### src/rtl/avr_prog_loader.sv
// Framed byte-stream loader that writes 16-bit words into AVR program memory.
// Optional inter-byte timeout is enabled by defining LOADER_TIMEOUT_EN.
module avr_prog_loader #(
   parameter int ADDR_W  = 9,
   parameter int DEPTH   = 512,
   parameter int TIMEOUT = 1000
) (
   input  logic              CLK,
   input  logic              RST,
   input  logic [7:0]        rx_data,
   input  logic              rx_valid,
   output logic              rx_ready,
   output logic [ADDR_W-1:0] pm_addr,
   output logic [15:0]       pm_data,
   output logic              pm_write,
   output logic              cpu_hold,
   output logic              done,
   output logic              error,
   output logic [ADDR_W:0]   word_count
);

   typedef enum logic [2:0] {
      IDLE, LEN_LO, LEN_HI, DATA_LO, DATA_HI, CHECK, DONE, ERR
   } state_t;

   state_t              state_q, state_d;
   logic [7:0]          len_lo_q, len_lo_d;
   logic [ADDR_W:0]     len_q, len_d;
   logic [7:0]          lo_q, lo_d;
   logic [7:0]          sum_q, sum_d;
   logic [ADDR_W-1:0]   addr_q, addr_d;
   logic [ADDR_W:0]     wc_q, wc_d;
   logic [ADDR_W-1:0]   pm_addr_q, pm_addr_d;
   logic [15:0]         pm_data_q, pm_data_d;
   logic                pm_write_q, pm_write_d;
   logic                hold_q, hold_d;
   logic                done_q, done_d;
   logic                err_q, err_d;

   logic                accept;
   logic [15:0]         len_w;
   logic [7:0]          sum_w;

`ifdef LOADER_TIMEOUT_EN
   localparam int TW = $clog2(TIMEOUT + 1);
   logic [TW-1:0]       tmo_q, tmo_d;
`endif

   // The write-strobe cycle is the only back-pressure; reset also blocks bytes.
   assign rx_ready = !RST && !pm_write_q;
   assign accept   = rx_valid && rx_ready;
   assign len_w    = {rx_data, len_lo_q};
   assign sum_w    = sum_q + rx_data;

   always_comb begin
      state_d    = state_q;
      len_lo_d   = len_lo_q;
      len_d      = len_q;
      lo_d       = lo_q;
      sum_d      = sum_q;
      addr_d     = addr_q;
      wc_d       = wc_q;
      pm_addr_d  = pm_addr_q;
      pm_data_d  = pm_data_q;
      pm_write_d = 1'b0;
      hold_d     = hold_q;
      done_d     = done_q;
      err_d      = err_q;
      case (state_q)
         IDLE, DONE, ERR: begin
            if (accept && rx_data == 8'hA5) begin
               state_d = LEN_LO;
               done_d  = 1'b0;
               err_d   = 1'b0;
               wc_d    = '0;
               addr_d  = '0;
               sum_d   = 8'h00;
               hold_d  = 1'b1;
            end
         end
         LEN_LO: begin
            if (accept) begin
               len_lo_d = rx_data;
               sum_d    = sum_w;
               state_d  = LEN_HI;
            end
         end
         LEN_HI: begin
            if (accept) begin
               sum_d = sum_w;
               if (len_w == 16'd0 || len_w > 16'(DEPTH)) begin
                  state_d = ERR;
                  err_d   = 1'b1;
               end else begin
                  len_d   = len_w[ADDR_W:0];
                  state_d = DATA_LO;
               end
            end
         end
         DATA_LO: begin
            if (accept) begin
               lo_d    = rx_data;
               sum_d   = sum_w;
               state_d = DATA_HI;
            end
         end
         DATA_HI: begin
            if (accept) begin
               sum_d      = sum_w;
               pm_write_d = 1'b1;
               pm_data_d  = {rx_data, lo_q};
               pm_addr_d  = addr_q;
               addr_d     = addr_q + 1'b1;
               wc_d       = wc_q + 1'b1;
               state_d    = (wc_q + 1'b1 == len_q) ? CHECK : DATA_LO;
            end
         end
         CHECK: begin
            if (accept) begin
               if (sum_w == 8'h00) begin
                  state_d = DONE;
                  done_d  = 1'b1;
                  hold_d  = 1'b0;
               end else begin
                  state_d = ERR;
                  err_d   = 1'b1;
               end
            end
         end
         default: state_d = IDLE;
      endcase
`ifdef LOADER_TIMEOUT_EN
      // Counts idle cycles only while a frame is open; any accepted byte restarts it.
      tmo_d = '0;
      if (state_q inside {LEN_LO, LEN_HI, DATA_LO, DATA_HI, CHECK} && !accept) begin
         tmo_d = tmo_q + 1'b1;
         if (tmo_q == TW'(TIMEOUT - 1)) begin
            state_d = ERR;
            err_d   = 1'b1;
            hold_d  = 1'b1;
            tmo_d   = '0;
         end
      end
`endif
   end

   always_ff @(posedge CLK) begin
      if (RST) begin
         state_q    <= IDLE;
         len_lo_q   <= '0;
         len_q      <= '0;
         lo_q       <= '0;
         sum_q      <= '0;
         addr_q     <= '0;
         wc_q       <= '0;
         pm_addr_q  <= '0;
         pm_data_q  <= '0;
         pm_write_q <= 1'b0;
         hold_q     <= 1'b0;
         done_q     <= 1'b0;
         err_q      <= 1'b0;
`ifdef LOADER_TIMEOUT_EN
         tmo_q      <= '0;
`endif
      end else begin
         state_q    <= state_d;
         len_lo_q   <= len_lo_d;
         len_q      <= len_d;
         lo_q       <= lo_d;
         sum_q      <= sum_d;
         addr_q     <= addr_d;
         wc_q       <= wc_d;
         pm_addr_q  <= pm_addr_d;
         pm_data_q  <= pm_data_d;
         pm_write_q <= pm_write_d;
         hold_q     <= hold_d;
         done_q     <= done_d;
         err_q      <= err_d;
`ifdef LOADER_TIMEOUT_EN
         tmo_q      <= tmo_d;
`endif
      end
   end

   assign pm_addr    = pm_addr_q;
   assign pm_data    = pm_data_q;
   assign pm_write   = pm_write_q;
   assign cpu_hold   = hold_q;
   assign done       = done_q;
   assign error      = err_q;
   assign word_count = wc_q;

endmodule
### config.mk
export PLATFORM = asap7
export DESIGN_NAME = avr_prog_loader
export DESIGN_NICKNAME = d
export VERILOG_FILES = /design/src/rtl/avr_prog_loader.sv
export SDC_FILE = /design/constraint.sdc
export NUM_CORES = 1
export LEC_CHECK = 0
export ABC_CLOCK_PERIOD_IN_PS = 577
export BUFFER_PORTS_ARGS = -buffer_cell BUFx2_ASAP7_75t_R
export CORE_AREA = 2 2 18.2 18.4
export CORNER = BC
export CTS_BUF_LIST = BUFx8_ASAP7_75t_R
export CTS_CLUSTER_DIAMETER = 50
export DETAILED_ROUTE_END_ITERATION = 12
export DIE_AREA = 0 0 20.2 20.4
export PLACE_DENSITY = 0.46
export SLEW_MARGIN = 40
export SYNTH_ARGS = -nofsm -noshare
export SYNTH_HDL_FRONTEND = slang
export SYNTH_SLANG_ARGS = --single-unit
export TNS_END_PERCENT = 50
### constraint.sdc
# times in ps, capacitances in fF
create_clock -name CLK -period 577 [get_ports CLK]
set_input_delay 57.7 -clock CLK [delete_from_list [all_inputs] [get_ports CLK]]
set_output_delay 57.7 -clock CLK [all_outputs]
set_load 1 [all_outputs]
==> impl_table.tex, run 1 <==
\begin{tabular}{lr}
\hline
Metric & Value \\
\hline
\multicolumn{2}{l}{\textbf{Outcome}} \\
\quad Status & complete, no violations \\
\multicolumn{2}{l}{\textbf{Detailed routing}} \\
\quad Remaining antenna violation count after routing & 0 \\
\quad Wire length the detailed router placed on M2 & 595 um \\
\quad Post-route DRC violation count & 0 \\
\quad Initial DRT Pass Iterations & 4 \\
\quad Detailed-route wire length & 1392 um \\
\quad Vias post-DR & 4389 \\
\quad M4 routed wirelength & 100 um \\
\quad Vias per cell & 6.640 \\
\quad M3 layer wire length in the routed design & 658 um \\
\quad Number of DRC violations after detailed-routing iteration 0 & 177 \\
\quad Mean routed wirelength per cell & 2.106 um \\
\multicolumn{2}{l}{\textbf{CTS}} \\
\quad Clock tree from TritonCTS & done \\
\quad Post-CTS clock slew at the launch and capture registers of the worst setup and hold paths & 13 ps \\
\quad Clock latency on the worst-skew pair & 42 ps \\
\quad CTS Buffer Depth & 2 \\
\quad Total number of clock tree sinks & 85 \\
\quad Hold-fix buffers at CTS & 0 \\
\quad H-Tree Level Count & 3 \\
\quad Number of setup buffers added after CTS & 0 \\
\quad Post-cts sizing count & 0 \\
\quad Clock tree root driver cell & BUFx8 \\
\quad Total CTS buffers & 9 \\
\multicolumn{2}{l}{\textbf{Floorplanning}} \\
\quad Starting utilization of the core area & 24.49\% \\
\quad Top-level I/O count & 51 \\
\quad Area of the core & 261.6 sq um \\
\quad Die area & 412.1 sq um \\
\quad Die X & 20.20 um \\
\quad Rows & 60 \\
\quad Height of the die & 20.40 um \\
\multicolumn{2}{l}{\textbf{Pwr}} \\
\quad Total power after layout & 475.4 uW \\
\quad Power per unit of standard cell area & 6676 nW/um\^{}2 \\
\quad IR Drop Worst-Case VDD & 1725 uV \\
\quad Leakage power figure & 47.74 nW \\
\quad Sequential cell fraction of total power & 50.3\% \\
\quad Cell-internal power & 346.6 uW \\
\quad Share of total power consumed by net switching & 27.07\% \\
\quad Switching power total & 128.7 uW \\
\quad Clock network power share & 35.4\% \\
\quad Share of total power in combinational logic & 14.3\% \\
\multicolumn{2}{l}{\textbf{STA}} \\
\quad Count of endpoints failing setup in the final report & 0 \\
\quad Final Cycle Share & 56.17\% \\
\quad Final hold viol count & 0 \\
\quad Maximum clock rate & 3085 MHz \\
\quad Setup repair after global routing missed its margin & no \\
\quad Worst clock skew on the final layout & 2.469 ps \\
\quad Slew Viols, Final & 0 \\
\quad Final min period & 324.1 ps \\
\quad Worst rel slew slack & 60.81\% \\
\quad Final TNS setup & 0 ps \\
\quad Worst Max-Slew Pin Slew & 125.4 ps \\
\multicolumn{2}{l}{\textbf{Logic synthesis}} \\
\quad Sequential fraction of the synthesis area & 38.70\% \\
\quad Most frequent cells after synthesis & 85 x DFFHQNx1, 70 x INVx1, 59 x NAND2x1 \\
\quad Mapped Nets & 517 \\
\quad Area share of the largest cell type after synthesis & 38.70\% \\
\quad Most frequent cell after synthesis & DFFHQNx1 \\
\quad \#FFs+latches synth & 85 \\
\quad Number of different library cells in the post-synthesis netlist & 30 \\
\quad Largest area contributor in the netlist & DFFHQNx1 \\
\quad Cell count after synthesis & 505 \\
\quad Avg Inst Size Synth & 0.1268 sq um \\
\quad Async set or reset register ratio after synthesis & 0\% \\
\quad Total standard cell area after synthesis & 64.05 sq um \\
\quad Top post-synthesis cells by area & DFFHQNx1 39\%, OA211x2 11\%, NAND2x1 8.1\% \\
\quad Top FF cell, synth & DFFHQNx1 \\
\quad Synth Warn \# & 1 \\
\multicolumn{2}{l}{\textbf{Cells and area}} \\
\quad Antenna fix cells & 0 \\
\quad Final \#Nets & 548 \\
\quad Post-route design area & 71.21 sq um \\
\quad Proportion of layout cells with a drive suffix above 1 & 38.26\% \\
\quad End-of-flow core utilization & 27.22\% \\
\quad Layout overhead on the synthesized area & 11.18\% \\
\multicolumn{2}{l}{\textbf{Hold path}} \\
\quad Worst hold start & RST \\
\quad Class of the most critical hold timing path & input port to flip-flop \\
\multicolumn{2}{l}{\textbf{Worst setup path}} \\
\quad Launch point of the worst path & RST \\
\quad Data arrival time of the critical path & 357 ps \\
\quad Worst Path Max Fanout & 19 \\
\quad Nature of the critical path startpoint & input port \\
\quad Critical setup path kind & input port to flip-flop \\
\quad Crit Reg-Reg Startpoint & pm\_write \\
\quad CP endpoint kind & flip-flop \\
\quad Required time worst endpoint & 610 ps \\
\multicolumn{2}{l}{\textbf{Placed design}} \\
\quad HPWL after detailed placement & 1014 um \\
\quad Placed Instance Area & 69.01 sq um \\
\quad Port Buf Inserts & 50 \\
\quad Final weighted congestion in routability-driven placement & 0.5452 \\
\multicolumn{2}{l}{\textbf{Global routing}} \\
\quad Largest net degree at the start of global routing & 50 \\
\quad Number of global-route vias before repair & 4051 \\
\quad Overall Global Routing Usage & 4.099\% \\
\quad Wire length of the first global-routing pass & 2147 um \\
\quad Total congestion overflow & 0 \\
\multicolumn{2}{l}{\textbf{Run}} \\
\quad Max-cap violations & 0 \\
\hline
\end{tabular}
per-layer routing:
| layer | up-vias | GRT usage, % | part of all wire [%] |
|---|---|---|---|
| M3 | 182 | 7.697 | 47 |
| M2 | 2420 | 9.400 | 43 |
| M1 | 1750 | - | - |
| M5 | 0 | 1.393 | 2.7 |
| M6 | 0 | 0 | 0 |
| M7 | - | 0 | 0 |
| M4 | 37 | 1.578 | 7.2 |
power groups by stage:
stage / clock, mW / sequential, mW / combinational, mW
finish: 0.168 / 0.239 / 0.0679
global route: 0.179 / 0.239 / 0.0717
CTS: 0.172 / 0.239 / 0.0685
detailed placement: 0 / 0.246 / 0.0682
global placement: 0 / 0.246 / 0.0679
floorplan: 0 / 0.243 / 0.0613
worst paths after layout:
kind	endpoint	slack, ps	cells after the start
worst min-delay path	done	43	2
worst max register to register	addr_q[8]	262	8
worst max-delay path	addr_q[8]	253	8
worst min register to register	done	48	2
worst max-delay path: stages:
cell and delay (ps):
BUFx2 28, OR3x1 66, AO21x1 49, OR5x1 49, OR3x1 31, OR3x1 27, XOR2x2 27, AND2x4 13
final cells by class:
cell class | count | area [sq um]
multi-input combinational | 318 | 33.84
inverter | 70 | 3.062
tap | 120 | 3.499
clock inverter | 6 | 0.4520
sequential | 85 | 24.79
timing repair buffer | 52 | 3.820
fill | 1192 | 190.4
clock buffer | 10 | 1.750
sequential cells by signal, indices dropped and copies added, names as in the netlist, 8 cells and up:
signal      count
pm_data        16
len_q          10
word_count     10
addr_q          9
pm_addr         9
len_lo_q        8
lo_q            8
sum_q           8
cell families (layout without fill, tap and decap cells):
kind of cell	Yosys count	in the layout	synth area share, %
and+or+nand+nor	171	171	24.02
AOI/OAI and AO/OA	109	109	19.44
buffers and inverters	102	138	8.468
xor gates and xnor gates	32	32	8.036
DFF	85	85	38.70
adders and majority gates	6	6	1.343
cells in the final DEF, fill, tap and decap left out:
master	Yosys	routed
AND3x1	15	15
INVx3	0	2
AND4x1	5	5
AND2x2	15	15
OA211x2	58	58
OA222x2	1	1
BUFx8	0	10
OA21x2	15	15
AO211x2	1	1
BUFx2	30	50
AO21x1	14	14
OR2x2	11	11
XOR2x2	10	10
XNOR2x1	1	1
OR5x1	6	6
OR3x1	35	35
INVx5	0	1
FAx1	1	1
INVx4	0	1
INVx2	0	2
AND2x4	1	1
OAI21x1	7	7
AND5x1	1	1
XNOR2x2	21	21
NAND2x1	59	59
MAJx2	5	5
OAI22x1	1	1
OA31x2	1	1
DFFHQNx1	85	85
AO221x1	2	2
NOR2x1	17	17
AOI21x1	9	9
OR4x1	6	6
BUFx3	2	2
INVx1	70	70
metrics by stage:
step	setup WS, ps	hold WS (ps)	std cells
2_1_floorplan	268.5	44.21	505
3_3_place_gp	209.8	48.47	645
3_5_place_dp	207.6	47.36	645
4_1_cts	256.0	42.49	661
5_1_grt	248.2	42.54	661
6_report	252.9	43.24	661
Note: power is estimated with default switching activity, not from simulation.
==> inputs of run 2 (changes only) <==
--- a/config.mk
+++ b/config.mk
@@ -5,7 +5,7 @@
 export SDC_FILE = /design/constraint.sdc
 export NUM_CORES = 1
 export LEC_CHECK = 0
-export ABC_CLOCK_PERIOD_IN_PS = 577
+export ABC_CLOCK_PERIOD_IN_PS = 290
 export BUFFER_PORTS_ARGS = -buffer_cell BUFx2_ASAP7_75t_R
 export CORE_AREA = 2 2 18.2 18.4
 export CORNER = BC
@@ -13,7 +13,7 @@
 export CTS_CLUSTER_DIAMETER = 50
 export DETAILED_ROUTE_END_ITERATION = 12
 export DIE_AREA = 0 0 20.2 20.4
-export PLACE_DENSITY = 0.46
+export PLACE_DENSITY = 0.47
 export SLEW_MARGIN = 40
 export SYNTH_ARGS = -nofsm -noshare
 export SYNTH_HDL_FRONTEND = slang
==> constraint.sdc (replaced) <==
# times in ps, capacitances in fF
create_clock -name CLK -period 290 [get_ports CLK]
set_input_delay 29 -clock CLK [delete_from_list [all_inputs] [get_ports CLK]]
set_output_delay 29 -clock CLK [all_outputs]
set_load 1 [all_outputs]
==> impl_table.tex, run 2 (synthesis gave the netlist of run 1 again) <==
\begin{tabular}{lr}
\hline
Metric & Value \\
\hline
\multicolumn{2}{l}{\textbf{Pwr}} \\
\quad Cell-internal power & 707.5 uW (+100\%) \\
\quad Switching power total & 255.2 uW (+98\%) \\
\quad Clock network power share & 35.7\% (+0.3 points) \\
\quad Leakage power figure & 50.35 nW (+5.5\%) \\
\quad Total power after layout & 962.8 uW (+100\%) \\
\quad IR Drop Worst-Case VDD & 3452 uV (+100\%) \\
\quad Sequential cell fraction of total power & 49.2\% (-1.1 points) \\
\quad Share of total power in combinational logic & 15.1\% (+0.8 points) \\
\quad Power per unit of standard cell area & 13140 nW/um\^{}2 (+97\%) \\
\quad Share of total power consumed by net switching & 26.51\% (-0.56 points) \\
\multicolumn{2}{l}{\textbf{Cells and area}} \\
\quad Layout overhead on the synthesized area & 14.43\% \\
\quad End-of-flow core utilization & 28.02\% (+0.80 points) \\
\quad Antenna fix cells & 0 (unchanged) \\
\quad Proportion of layout cells with a drive suffix above 1 & 40.32\% (+2.1 points) \\
\quad Number of filler cells placed in the layout & 1216 (+2.0\%) \\
\quad Top library cells by usage in the layout, fill and taps aside & 85 x DFFHQNx1, 72 x INVx1, 59 x NAND2x1, 58 x OA211x2, 50 x BUFx2 \\
\quad Area of the multi-input gates & 33.84 sq um (unchanged) \\
\quad Most common cell after layout, fill and taps aside & DFFHQNx1 \\
\quad Max FFs per register & 16 (unchanged) \\
\quad Final \#Nets & 570 (+4.0\%) \\
\quad Sequential cell area & 24.79 sq um (unchanged) \\
\multicolumn{2}{l}{\textbf{Detailed routing}} \\
\quad Vias post-DR & 4470 (+1.8\%) \\
\quad Remaining antenna violation count after routing & 0 (unchanged) \\
\quad Post-route DRC violation count & 0 (unchanged) \\
\quad Vias per cell & 6.545 (-1.4\%) \\
\quad Number of DRC violations after detailed-routing iteration 0 & 110 (-38\%) \\
\quad Initial DRT Pass Iterations & 4 (unchanged) \\
\quad Mean routed wirelength per cell & 2.097 um (-0.44\%) \\
\quad Detailed-route wire length & 1432 um (+2.9\%) \\
\multicolumn{2}{l}{\textbf{Global routing}} \\
\quad Wire length of the first global-routing pass & 2203 um (+2.6\%) \\
\quad Total congestion overflow & 0 (unchanged) \\
\quad M4 usage & 1.503\% (-0.075 points) \\
\quad Number of global-route vias before repair & 4202 (+3.7\%) \\
\quad M3 global-route usage & 8.304\% (+0.61 points) \\
\quad Overall Global Routing Usage & 4.231\% (+0.13 points) \\
\quad Busiest grt layer & M2 \\
\quad Largest net degree at the start of global routing & 61 (+22\%) \\
\quad M2 usage & 9.835\% (+0.43 points) \\
\multicolumn{2}{l}{\textbf{STA}} \\
\quad Final min period & 265.1 ps \\
\quad Worst Max-Slew Pin Slew & 110.0 ps (-15.45 ps) \\
\quad Final hold viol count & 0 (unchanged) \\
\quad Worst clock skew on the final layout & 2.419 ps (-0.05058 ps) \\
\quad Setup repair after global routing missed its margin & no \\
\quad Slew Viols, Final & 0 (unchanged) \\
\quad Worst rel slew slack & 65.64\% (+4.8 points) \\
\quad Count of endpoints failing setup in the final report & 0 (unchanged) \\
\quad Final TNS setup & 0 ps (unchanged) \\
\quad Least setup slack across all paths after layout & 24.85 ps (-228.0 ps) \\
\quad Final Cycle Share & 91.43\% \\
\quad Fin Hold WS & 20.79 ps (-22.45 ps) \\
\quad Maximum clock rate & 3771 MHz \\
\multicolumn{2}{l}{\textbf{Worst setup path}} \\
\quad CP endpoint kind & flip-flop \\
\quad Worst Path Max Fanout & 8 (-11) \\
\quad Data arrival time of the critical path & 299 ps (-58 ps) \\
\quad Required time worst endpoint & 324 ps (-286 ps) \\
\quad Nature of the critical path startpoint & flip-flop \\
\quad Critical setup path kind & flip-flop to flip-flop \\
\multicolumn{2}{l}{\textbf{Floorplanning}} \\
\quad Die area & 412.1 sq um (unchanged) \\
\quad Die X & 20.20 um (unchanged) \\
\quad Area of the core & 261.6 sq um (unchanged) \\
\quad Rows & 60 (unchanged) \\
\quad Starting utilization of the core area & 24.49\% (unchanged) \\
\quad Height of the die & 20.40 um (unchanged) \\
\quad Top-level I/O count & 51 (unchanged) \\
\multicolumn{2}{l}{\textbf{CTS}} \\
\quad Post-CTS clock slew at the launch and capture registers of the worst setup and hold paths & 14 ps (about the same) \\
\quad Total CTS buffers & 9 (unchanged) \\
\quad Clock tree root driver cell & BUFx8 \\
\quad CTS Buffer Depth & 2 (unchanged) \\
\quad Total number of clock tree sinks & 85 (unchanged) \\
\quad Clock tree from TritonCTS & done \\
\quad Post-cts sizing count & 0 (unchanged) \\
\quad Hold-fix buffers at CTS & 0 (unchanged) \\
\quad Clock latency on the worst-skew pair & 42 ps (about the same) \\
\quad Number of setup buffers added after CTS & 0 (unchanged) \\
\quad H-Tree Level Count & 3 (unchanged) \\
\multicolumn{2}{l}{\textbf{Hold path}} \\
\quad Class of the most critical hold timing path & input port to flip-flop \\
\multicolumn{2}{l}{\textbf{Placed design}} \\
\quad Post-placement worst setup slack & 13.42 ps (-194.2 ps) \\
\quad Final weighted congestion in routability-driven placement & 0.5386 (-1.2\%) \\
\quad Port Buf Inserts & 50 (unchanged) \\
\quad HPWL after detailed placement & 1044 um (+3.0\%) \\
\multicolumn{2}{l}{\textbf{Run}} \\
\quad Max-cap violations & 0 (unchanged) \\
\multicolumn{2}{l}{\textbf{Outcome}} \\
\quad Status & complete, no violations \\
\hline
\end{tabular}
[run 2: cell types whose count changed in the layout (fill, tap and decap cells not counted), sizes merged]
| cell | previous run | this run |
|---|---|---|
| BUF | 62 | 85 |
| INV | 76 | 75 |
[run 2: layer usage]
layer / vias up / part of all wire, % / routed length (um)
M1: 1793 / - / -
M2: 2456 / 44 / 628
M3: 185 / 47 / 679
M4: 36 / 6.9 / 99
M5: 0 / 1.7 / 25
M6: 0 / 0 / 0
M7: - / 0 / 0
[run 2: cell type report]
cell class / count / share of cell area, %
tap: 120 / 4.774
clock inverter: 5 / 0.4376
inverter: 70 / 4.177
multi-input combinational: 318 / 46.17
clock buffer: 11 / 2.626
timing repair buffer: 74 / 7.997
sequential: 85 / 33.82
[run 2: worst max-delay path, stage by stage (launching register included)]
cell and delay (ps):
DFFHQNx1 56, INVx1 21, NAND2x1 24, NAND2x1 17
OR5x1 46, OR3x1 26, OR3x1 25, XOR2x2 27
AND2x4 13
[run 2: path summary, 6_finish.rpt]
check                   from         to  slack [ps]  cells after the start
setup reg to reg  state_q[1]  addr_q[8]          25                      8
hold / removal           RST       done          21                      3
setup / recovery  state_q[1]  addr_q[8]          25                      8
hold reg to reg         done       done          48                      2
[run 2: stage by stage]
stage / std cells / cell area (sq um)
final: 683 / 73.29
after global routing: 683 / 73.29
after CTS: 683 / 73.29
after detailed placement: 667 / 71.05
after global placement: 667 / 71.05
after floorplan: 505 / 64.05
[run 2: power groups by stage]
stage                     Clock (mW)  Combinational (mW)  Sequential (mW)
after CTS                      0.349               0.146            0.474
after floorplan                    0               0.122            0.484
after global placement             0               0.145            0.489
after global routing           0.363               0.152            0.475
final                          0.344               0.145            0.474
after detailed placement           0               0.146            0.489
==> inputs of run 3 (changes only) <==
--- a/config.mk
+++ b/config.mk
@@ -7,13 +7,13 @@
 export LEC_CHECK = 0
 export ABC_CLOCK_PERIOD_IN_PS = 290
 export BUFFER_PORTS_ARGS = -buffer_cell BUFx2_ASAP7_75t_R
-export CORE_AREA = 2 2 18.2 18.4
+export CORE_AREA = 2 2 19 17.5
 export CORNER = BC
 export CTS_BUF_LIST = BUFx8_ASAP7_75t_R
 export CTS_CLUSTER_DIAMETER = 50
 export DETAILED_ROUTE_END_ITERATION = 12
-export DIE_AREA = 0 0 20.2 20.4
-export PLACE_DENSITY = 0.47
+export DIE_AREA = 0 0 21 19.5
+export PLACE_DENSITY = 0.48
 export SLEW_MARGIN = 40
 export SYNTH_ARGS = -nofsm -noshare
 export SYNTH_HDL_FRONTEND = slang
==> impl_table.tex, run 3 (synthesis gave the netlist of run 1 again) <==
\begin{tabular}{lr}
\hline
Metric & Value \\
\hline
\multicolumn{2}{l}{\textbf{Detailed routing}} \\
\quad Mean routed wirelength per cell & 2.087 um (-0.44\%) \\
\quad Post-route DRC violation count & 0 (unchanged) \\
\quad Initial DRT Pass Iterations & 3 (-1) \\
\quad Vias post-DR & 4429 (-0.92\%) \\
\quad Remaining antenna violation count after routing & 0 (unchanged) \\
\quad Detailed-route wire length & 1409 um (-1.6\%) \\
\quad Number of DRC violations after detailed-routing iteration 0 & 108 (-1.8\%) \\
\quad Vias per cell & 6.561 (+0.26\%) \\
\multicolumn{2}{l}{\textbf{STA}} \\
\quad Worst Max-Slew Pin Slew & 112.3 ps (+2.284 ps) \\
\quad Worst clock skew on the final layout & 3.783 ps (+1.364 ps) \\
\quad Slew Viols, Final & 0 (unchanged) \\
\quad Setup repair after global routing missed its margin & no \\
\quad Worst rel slew slack & 64.92\% (-0.71 points) \\
\quad Final TNS setup & 0 ps (unchanged) \\
\quad Final min period & 265.5 ps (+0.3234 ps) \\
\quad Final Cycle Share & 91.54\% (+0.11 points) \\
\quad Count of endpoints failing setup in the final report & 0 (unchanged) \\
\quad Maximum clock rate & 3767 MHz (-0.12\%) \\
\quad Fin Hold WS & 15.46 ps (-5.330 ps) \\
\quad Final hold viol count & 0 (unchanged) \\
\multicolumn{2}{l}{\textbf{Global routing}} \\
\quad Wire length of the first global-routing pass & 2152 um (-2.3\%) \\
\quad Overall Global Routing Usage & 4.188\% (-0.043 points) \\
\quad Total congestion overflow & 0 (unchanged) \\
\quad Largest net degree at the start of global routing & 34 (-44\%) \\
\quad Number of global-route vias before repair & 4085 (-2.8\%) \\
\multicolumn{2}{l}{\textbf{Floorplanning}} \\
\quad Height of the die & 19.50 um (-4.4\%) \\
\quad Die area & 409.5 sq um (-0.63\%) \\
\quad Area of the core & 255.6 sq um (-2.3\%) \\
\quad Starting utilization of the core area & 25.06\% (+0.58 points) \\
\quad Die X & 21 um (+4.0\%) \\
\quad Rows & 56 (-6.7\%) \\
\quad Top-level I/O count & 51 (unchanged) \\
\multicolumn{2}{l}{\textbf{Placed design}} \\
\quad Final weighted congestion in routability-driven placement & 0.5393 (+0.13\%) \\
\quad HPWL after detailed placement & 1057 um (+1.2\%) \\
\quad Port Buf Inserts & 50 (unchanged) \\
\multicolumn{2}{l}{\textbf{Worst setup path}} \\
\quad Most common cell on crit path & MAJx2 \\
\quad Worst Path Max Fanout & 4 (-4) \\
\quad Critical setup path kind & flip-flop to flip-flop \\
\quad CP endpoint kind & flip-flop \\
\quad Data arrival time of the critical path & 306 ps (+7 ps) \\
\quad Slowest cell on the critical path & DFFHQNx1 \\
\quad Series of cell instances along the critical path & FAx1 -> MAJx2 -> MAJx2 -> XNOR2x2 -> OR5x1 -> AO211x2 -> OR4x1 -> OA211x2 \\
\quad Nature of the critical path startpoint & flip-flop \\
\quad Critical Path Max Stage Delay & 50 ps (-6 ps) \\
\quad Required time worst endpoint & 330 ps (+6 ps) \\
\multicolumn{2}{l}{\textbf{CTS}} \\
\quad CTS Buffer Depth & 2 (unchanged) \\
\quad Clock latency on the worst-skew pair & 44 ps (+2 ps) \\
\quad Post-CTS clock slew at the launch and capture registers of the worst setup and hold paths & 14 ps (about the same) \\
\quad H-Tree Level Count & 3 (unchanged) \\
\quad Total number of clock tree sinks & 85 (unchanged) \\
\quad Clock tree from TritonCTS & done \\
\quad Post-cts sizing count & 0 (unchanged) \\
\quad Number of setup buffers added after CTS & 0 (unchanged) \\
\quad Clock tree root driver cell & BUFx8 \\
\quad Total CTS buffers & 9 (unchanged) \\
\quad Hold-fix buffers at CTS & 0 (unchanged) \\
\multicolumn{2}{l}{\textbf{Cells and area}} \\
\quad Top library cells by usage in the layout, fill and taps aside & 85 x DFFHQNx1, 70 x INVx1, 59 x NAND2x1, 58 x OA211x2, 50 x BUFx2 \\
\quad Number of filler cells placed in the layout & 1171 (-3.7\%) \\
\quad Sequential cell area & 24.79 sq um (unchanged) \\
\quad Proportion of layout cells with a drive suffix above 1 & 40.67\% (+0.36 points) \\
\quad Antenna fix cells & 0 (unchanged) \\
\quad Max FFs per register & 16 (unchanged) \\
\quad Most common cell after layout, fill and taps aside & DFFHQNx1 \\
\quad Area of the multi-input gates & 33.84 sq um (unchanged) \\
\quad Layout overhead on the synthesized area & 14.00\% \\
\quad Final \#Nets & 570 (unchanged) \\
\multicolumn{2}{l}{\textbf{Pwr}} \\
\quad Leakage power figure & 50.18 nW (-0.33\%) \\
\quad Power per unit of standard cell area & 13230 nW/um\^{}2 (+0.74\%) \\
\quad Total power after layout & 966.3 uW (+0.36\%) \\
\quad IR Drop Worst-Case VDD & 3181 uV (-7.8\%) \\
\multicolumn{2}{l}{\textbf{Outcome}} \\
\quad Status & complete, no violations \\
\multicolumn{2}{l}{\textbf{Run}} \\
\quad Max-cap violations & 0 (unchanged) \\
\multicolumn{2}{l}{\textbf{Hold path}} \\
\quad Class of the most critical hold timing path & input port to flip-flop \\
\hline
\end{tabular}
[run 3: worst paths after layout]
check	start	to	slack, ps	cells after the start
max	sum_q[1]	error	25	8
min	RST	done	15	3
max reg2reg	sum_q[1]	error	25	8
min reg2reg	done	done	50	2
[run 3: where the power goes]
| group | switching (mW) | internal (mW) | total [mW] |
|---|---|---|---|
| registers | 0.0114 | 0.462 | 0.474 |
| clock network | 0.177 | 0.171 | 0.348 |
| logic | 0.0777 | 0.0668 | 0.145 |
| total | 0.267 | 0.700 | 0.966 |
[run 3: routing by layer]
layer	global-route usage, %	vias to the layer above	routed length (um)
M7	0	-	0
M5	0.9710	0	25
M4	2.211	31	137
M2	10.08	2428	635
M1	-	1794	-
M3	7.372	176	611
M6	0	0	0
[run 3: area by class of cell]
| class | instances | share of cell area, % |
|---|---|---|
| clock inverter | 6 | 0.7788 |
| multi-input combinational | 318 | 46.35 |
| tap | 112 | 4.473 |
| timing repair buffer | 74 | 7.867 |
| sequential | 85 | 33.95 |
| inverter | 70 | 4.193 |
| clock buffer | 10 | 2.396 |
[run 3: critical path: cells and delay by family, from the launching register on]
kind	cells	cell delay (ps)
xor+xnor	1	25
simple gates	2	57
flops	1	50
compound gates	2	48
fa+ha+maj	3	80
[run 3: through the flow]
stage	std cells	setup slack [ps]	util (%)	instance area (sq um)
6_report	675	24.53	28.57	73.02
3_3_place_gp	659	11.53	27.66	70.70
5_1_grt	675	18.54	28.57	73.02
2_1_floorplan	505	10.18	-	64.05
3_5_place_dp	659	6.468	27.66	70.70
4_1_cts	675	25.98	28.57	73.02
